## src/rtl/adder_sweep_pkg.sv

```systemverilog
// Shared types and width helpers for the approximate-adder sweep controller.
package adder_sweep_pkg;

  typedef enum logic [1:0] {
    IDLE  = 2'd0,
    SWEEP = 2'd1,
    DONE  = 2'd2
  } state_t;

  localparam int unsigned DEF_N_IN = 4;
  localparam int unsigned DEF_ET   = 4;

  // Operand width: each operand takes half of the adder inputs.
  function automatic int unsigned op_width(input int unsigned n_in);
    return n_in / 2;
  endfunction

  // Error-count width: wide enough to count all 2^n_in vectors without wrapping.
  function automatic int unsigned cnt_width(input int unsigned n_in);
    return n_in + 1;
  endfunction

endpackage

```

## src/rtl/adder_exact_ref.sv

```systemverilog
// Golden exact adder: splits the stimulus vector into A (low half) and B (high half).
module adder_exact_ref
  import adder_sweep_pkg::*;
#(
  parameter int unsigned N_IN = DEF_N_IN
) (
  input  logic [N_IN-1:0]   vec,
  output logic [N_IN/2:0]   sum_c
);

  localparam int unsigned OP_W  = op_width(N_IN);
  localparam int unsigned SUM_W = OP_W + 1;

  assign sum_c = SUM_W'(vec[OP_W-1:0]) + SUM_W'(vec[N_IN-1:OP_W]);

endmodule

```

## src/rtl/adder_et_sweep_ctrl.sv

```systemverilog
// Exhaustive error characterisation of an approximate adder against its exact sum.
// Optional ADDER_SWEEP_EARLY_EXIT_EN: stop at the first vector whose error exceeds ET.
module adder_et_sweep_ctrl
  import adder_sweep_pkg::*;
#(
  parameter int unsigned N_IN  = DEF_N_IN,
  parameter int unsigned N_OUT = DEF_N_IN / 2 + 1,
  parameter int unsigned ET    = DEF_ET
) (
  input  logic                  clk,
  input  logic                  rst,
  input  logic                  start,
  output logic [N_IN-1:0]       dut_in,
  input  logic [N_OUT-1:0]      dut_out,
  output logic                  busy,
  output logic                  done,
  output logic                  pass,
  output logic [N_OUT-1:0]      max_err,
  output logic [N_IN:0]         err_count,
  output logic [N_IN-1:0]       worst_vec
);

  localparam int unsigned CNT_W  = cnt_width(N_IN);
  localparam int unsigned DIFF_W = N_OUT + 1;

  state_t             state, state_nx;
  logic [N_IN-1:0]    dut_in_nx;
  logic               busy_nx, done_nx, pass_nx;
  logic [N_OUT-1:0]   max_err_nx;
  logic [CNT_W-1:0]   err_count_nx;
  logic [N_IN-1:0]    worst_vec_nx;

  logic [N_OUT-1:0]   exact_c;
  logic [DIFF_W-1:0]  diff_c;
  logic [N_OUT-1:0]   err_c;
  logic               last_vec_c;
  logic               early_fail_c;

  adder_exact_ref #(.N_IN(N_IN)) u_exact (
    .vec   (dut_in),
    .sum_c (exact_c)
  );

  // Signed difference in one extra bit; magnitude always fits back in N_OUT bits.
  assign diff_c     = DIFF_W'(exact_c) - DIFF_W'(dut_out);
  assign err_c      = diff_c[N_OUT] ? N_OUT'(-diff_c) : N_OUT'(diff_c);
  assign last_vec_c = (dut_in == '1);

`ifdef ADDER_SWEEP_EARLY_EXIT_EN
  assign early_fail_c = (32'(err_c) > ET);
`else
  assign early_fail_c = 1'b0;
`endif

  always_ff @(posedge clk) begin
    if (rst) state <= IDLE;
    else     state <= state_nx;
  end

  // Next-state and next-output logic.
  always_comb begin
    state_nx     = state;
    dut_in_nx    = dut_in;
    busy_nx      = 1'b0;
    done_nx      = 1'b0;
    pass_nx      = pass;
    max_err_nx   = max_err;
    err_count_nx = err_count;
    worst_vec_nx = worst_vec;

    case (state)
      IDLE: begin
        if (start) begin
          state_nx     = SWEEP;
          busy_nx      = 1'b1;
          dut_in_nx    = '0;
          pass_nx      = 1'b0;
          max_err_nx   = '0;
          err_count_nx = '0;
          worst_vec_nx = '0;
        end
      end
      SWEEP: begin
        if (err_c != '0) err_count_nx = err_count + CNT_W'(1);
        // Strict compare keeps the first vector that reaches a new maximum.
        if (err_c > max_err) begin
          max_err_nx   = err_c;
          worst_vec_nx = dut_in;
        end
        if (last_vec_c || early_fail_c) begin
          state_nx = DONE;
          done_nx  = 1'b1;
          pass_nx  = (32'(max_err_nx) <= ET);
        end else begin
          dut_in_nx = dut_in + N_IN'(1);
          busy_nx   = 1'b1;
        end
      end
      DONE: begin
        state_nx = IDLE;
      end
      default: begin
        state_nx = IDLE;
      end
    endcase
  end

  always_ff @(posedge clk) begin
    if (rst) begin
      dut_in    <= '0;
      busy      <= 1'b0;
      done      <= 1'b0;
      pass      <= 1'b0;
      max_err   <= '0;
      err_count <= '0;
      worst_vec <= '0;
    end else begin
      dut_in    <= dut_in_nx;
      busy      <= busy_nx;
      done      <= done_nx;
      pass      <= pass_nx;
      max_err   <= max_err_nx;
      err_count <= err_count_nx;
      worst_vec <= worst_vec_nx;
    end
  end

endmodule

```

## config.mk

```make
export PLATFORM = asap7
export DESIGN_NAME = adder_et_sweep_ctrl
export DESIGN_NICKNAME = d
export VERILOG_FILES = /design/src/rtl/adder_sweep_pkg.sv /design/src/rtl/adder_exact_ref.sv /design/src/rtl/adder_et_sweep_ctrl.sv
export SDC_FILE = /design/constraint.sdc
export NUM_CORES = 1
export LEC_CHECK = 0
export ABC_AREA = 0
export BUFFER_PORTS_ARGS = -buffer_cell BUFx2_ASAP7_75t_R
export CAP_MARGIN = 5
export CELL_PAD_IN_SITES_DETAIL_PLACEMENT = 2
export CELL_PAD_IN_SITES_GLOBAL_PLACEMENT = 2
export CORE_UTILIZATION = 37
export CORNER = BC
export CTS_BUF_LIST = BUFx4_ASAP7_75t_R
export CTS_CLUSTER_DIAMETER = 30
export DETAILED_ROUTE_END_ITERATION = 7
export PLACE_DENSITY = 0.85
export REMOVE_ABC_BUFFERS = 1
export SYNTH_ARGS = -nofsm -noshare
export SYNTH_HDL_FRONTEND = slang
export SYNTH_HIERARCHICAL = 1
export SYNTH_MINIMUM_KEEP_SIZE = 0
export SYNTH_SLANG_ARGS = --single-unit
```

## constraint.sdc

```tcl
# times in ps, capacitances in fF
create_clock -name clk -period 480 [get_ports clk]
set_input_delay 0 -clock clk [delete_from_list [all_inputs] [get_ports clk]]
set_output_delay 0 -clock clk [all_outputs]
set_load 10 [all_outputs]
```

==> reports/qor.yml <==
synth_cell_types: 38
setup_tns_ps: 0
portBuffers: 24
cts.path.max_buffers: 2
crit_fanout: 7
ys_ff_latch: 21
drive_gt1_share_pct: 37.8
cts_root_buf: "BUFx4"
synth.most_common_cell: "INVx1"
vdd_drop_max_v: 0.00144
worstSkewPairLatency_ps: 40
io_pins: 25
dieHeight_um: 9.22
status: "complete, no violations"
start_util_pct: 38.2
critical_path_required_ps: 512
synthFlopType: "DFFHQNx1"
netlist_area_um2: 19.3
routed-via-count: 1458
holdPathStages: 4
cts_tree: "built"
cts_max_level: 1
synth_area_leaders: "DFFHQNx1 32%, INVx1 7.3%, AND2x2 4.5%"
placementRows: 26
postCtsSetupBuffers: 0
postSynthCellCount: 156
p_leak_nw: 14.2
wl_m4_um: 22
antenna_cells: 0
report.final.slew_viol_count: 0
ant_nets: 0
grt_max_degree: 13
fin_cells: 237
synthArstFlopShare_pct: 0
ys.warnings.count: 33
yosysSeqAreaShare_pct: 31.8
rr_worst_depth: 12
wl_m2_um: 165
setup-violations-final: 0
postLayoutCellArea_um2: 23.0
first_global_vias: 1498
hp-class: "primary input to flop"
drt_iter0_drc: 25
skew_ps: 2.40
finalCriticalPeriod_ps: 378
placed_area_um2: 22.3
gr-total-overflow: 0
placed_cells: 229
end_kind: "flop"
synthTopCellsByCount: "32 x INVx1, 21 x DFFHQNx1, 10 x AND2x2"
cts.sinks: 21
fillers: 332
post_drt_wl_per_cell_um: 1.82
drt_wl_total_um: 432
syn2layout_area_growth_pct: 19.1
crit_arrival_ps: 411
clk_pin_slew_ps: 19
ctsResizeCount: 0
wl_m3_um: 228
fp.coreArea_um2: 50.4
drv_cap: 0
holdBufCountCts: 3
fp.dieW_um: 9.22
tightest_slew_ps: 85.8
fmax_mhz: 2640
die_area_um2: 85.0
grt_pass1_wl_um: 690
final_nets: 194
dp_hpwl_um: 360
r2r_slack_ps: 102
yosysTopAreaCellShare_pct: 31.8
viasPerCell: 6.15
hold_viol: 0
cts_buffers: 3
final.period_utilization_pct: 78.8
groute.usage.overall_pct: 6.38
relSlewSlack_pct: 73.2
synth_top_area_cell: "DFFHQNx1"
worstSetupPathType: "flop to flop"
p_per_area_mw_per_mm2: 7010
synth.avg_cell_area_um2: 0.124
gp_congestion: 0.521
start_kind: "flop"
first_pass_iters: 2
rsz0062_at_grt: "no"
drc_errors: 0
power.total_uw: 161
layout make-up:
type                    instances  area [µm²]  area share (%)
clock inverters                 1      0.0583           0.254
well taps                      52        1.52            6.60
repair buffers                 28        2.04            8.89
multi-input cells             100        11.5            50.2
clock buffers                   3       0.306            1.33
flip-flops and latches         21        6.12            26.7
inverters                      32        1.40            6.10
power breakdown:
group	total (mW)	internal [mW]	leakage, nW	switching, mW
clock	0.0372	0.0158	0.261	0.0214
combinational	0.0530	0.0225	10.5	0.0304
sequential	0.0708	0.0685	3.44	0.00228
worst max-delay path, cell delays in order (launching register included):
cell and delay (ps):
DFFHQNx1 55, INVx1 23, AND2x2 23, FAx1 27, INVx1 22, FAx1 75, INVx1 22, OA21x2 19
AND4x2 25, AO21x1 12, OR4x2 18, AND5x1 30, AO221x2 17
registers in the layout, summed over array words and instances, names as in the netlist:
name,count
done,1
worst_vec,4
busy,1
max_err,3
dut_in,4
pass,1
err_count,5
state,2
stage by stage:
step / setup slack [ps] / hold WS [ps] / util (%)
CTS: 99.4 / 0.140 / 45.4
floorplan: 87.2 / -5.27 / -
global route: 83.4 / 3.52 / 45.5
detailed placement: 96.3 / 19.7 / 44.2
finish: 102 / 3.53 / 45.5
global placement: 109 / 19.0 / 44.2
worst paths after layout:
| check | to | from |
|---|---|---|
| min reg2reg | dut_in[3] | dut_in[3] |
| max | max_err[0] | dut_in[0] |
| max reg2reg | max_err[0] | dut_in[0] |
| min | dut_in[3] | start |
cell families (layout without fill, tap and decap cells):
group	count (synthesis)	count (layout)	share of synthesized area, %
simple gates	50	50	25.1
compound gates	39	39	24.9
buf+inv	35	64	8.47
flops	21	21	31.8
xor+xnor	9	9	7.64
fa+ha+maj	2	2	2.12
routing by layer:
| metal | vias up | track usage [%] | share of wire [%] |
|---|---|---|---|
| M7 | - | 0 | 0 |
| M5 | 0 | 1.99 | 3.5 |
| M4 | 19 | 2.19 | 5.1 |
| M6 | 0 | 0 | 0 |
| M3 | 59 | 13.9 | 53 |
| M1 | 585 | - | - |
| M2 | 795 | 12.7 | 38 |
layout by cell type, fill, tap and decap left out, drive strengths merged, types with 2 or more instances in the layout:
| cell | n |
|---|---|
| FA | 2 |
| INV | 33 |
| NAND2 | 6 |
| NOR3 | 3 |
| OR3 | 5 |
| BUF | 31 |
| AND4 | 3 |
| OAI21 | 2 |
| AO221 | 2 |
| OA21 | 6 |
| OA211 | 3 |
| AND3 | 7 |
| XOR2 | 5 |
| AOI21 | 4 |
| DFFHQN | 21 |
| OR4 | 4 |
| AND2 | 10 |
| NOR2 | 6 |
| OR2 | 4 |
| AO21 | 8 |
| AOI211 | 2 |
| AO32 | 5 |
| XNOR2 | 4 |
Note: power is estimated with default switching activity, not from simulation.
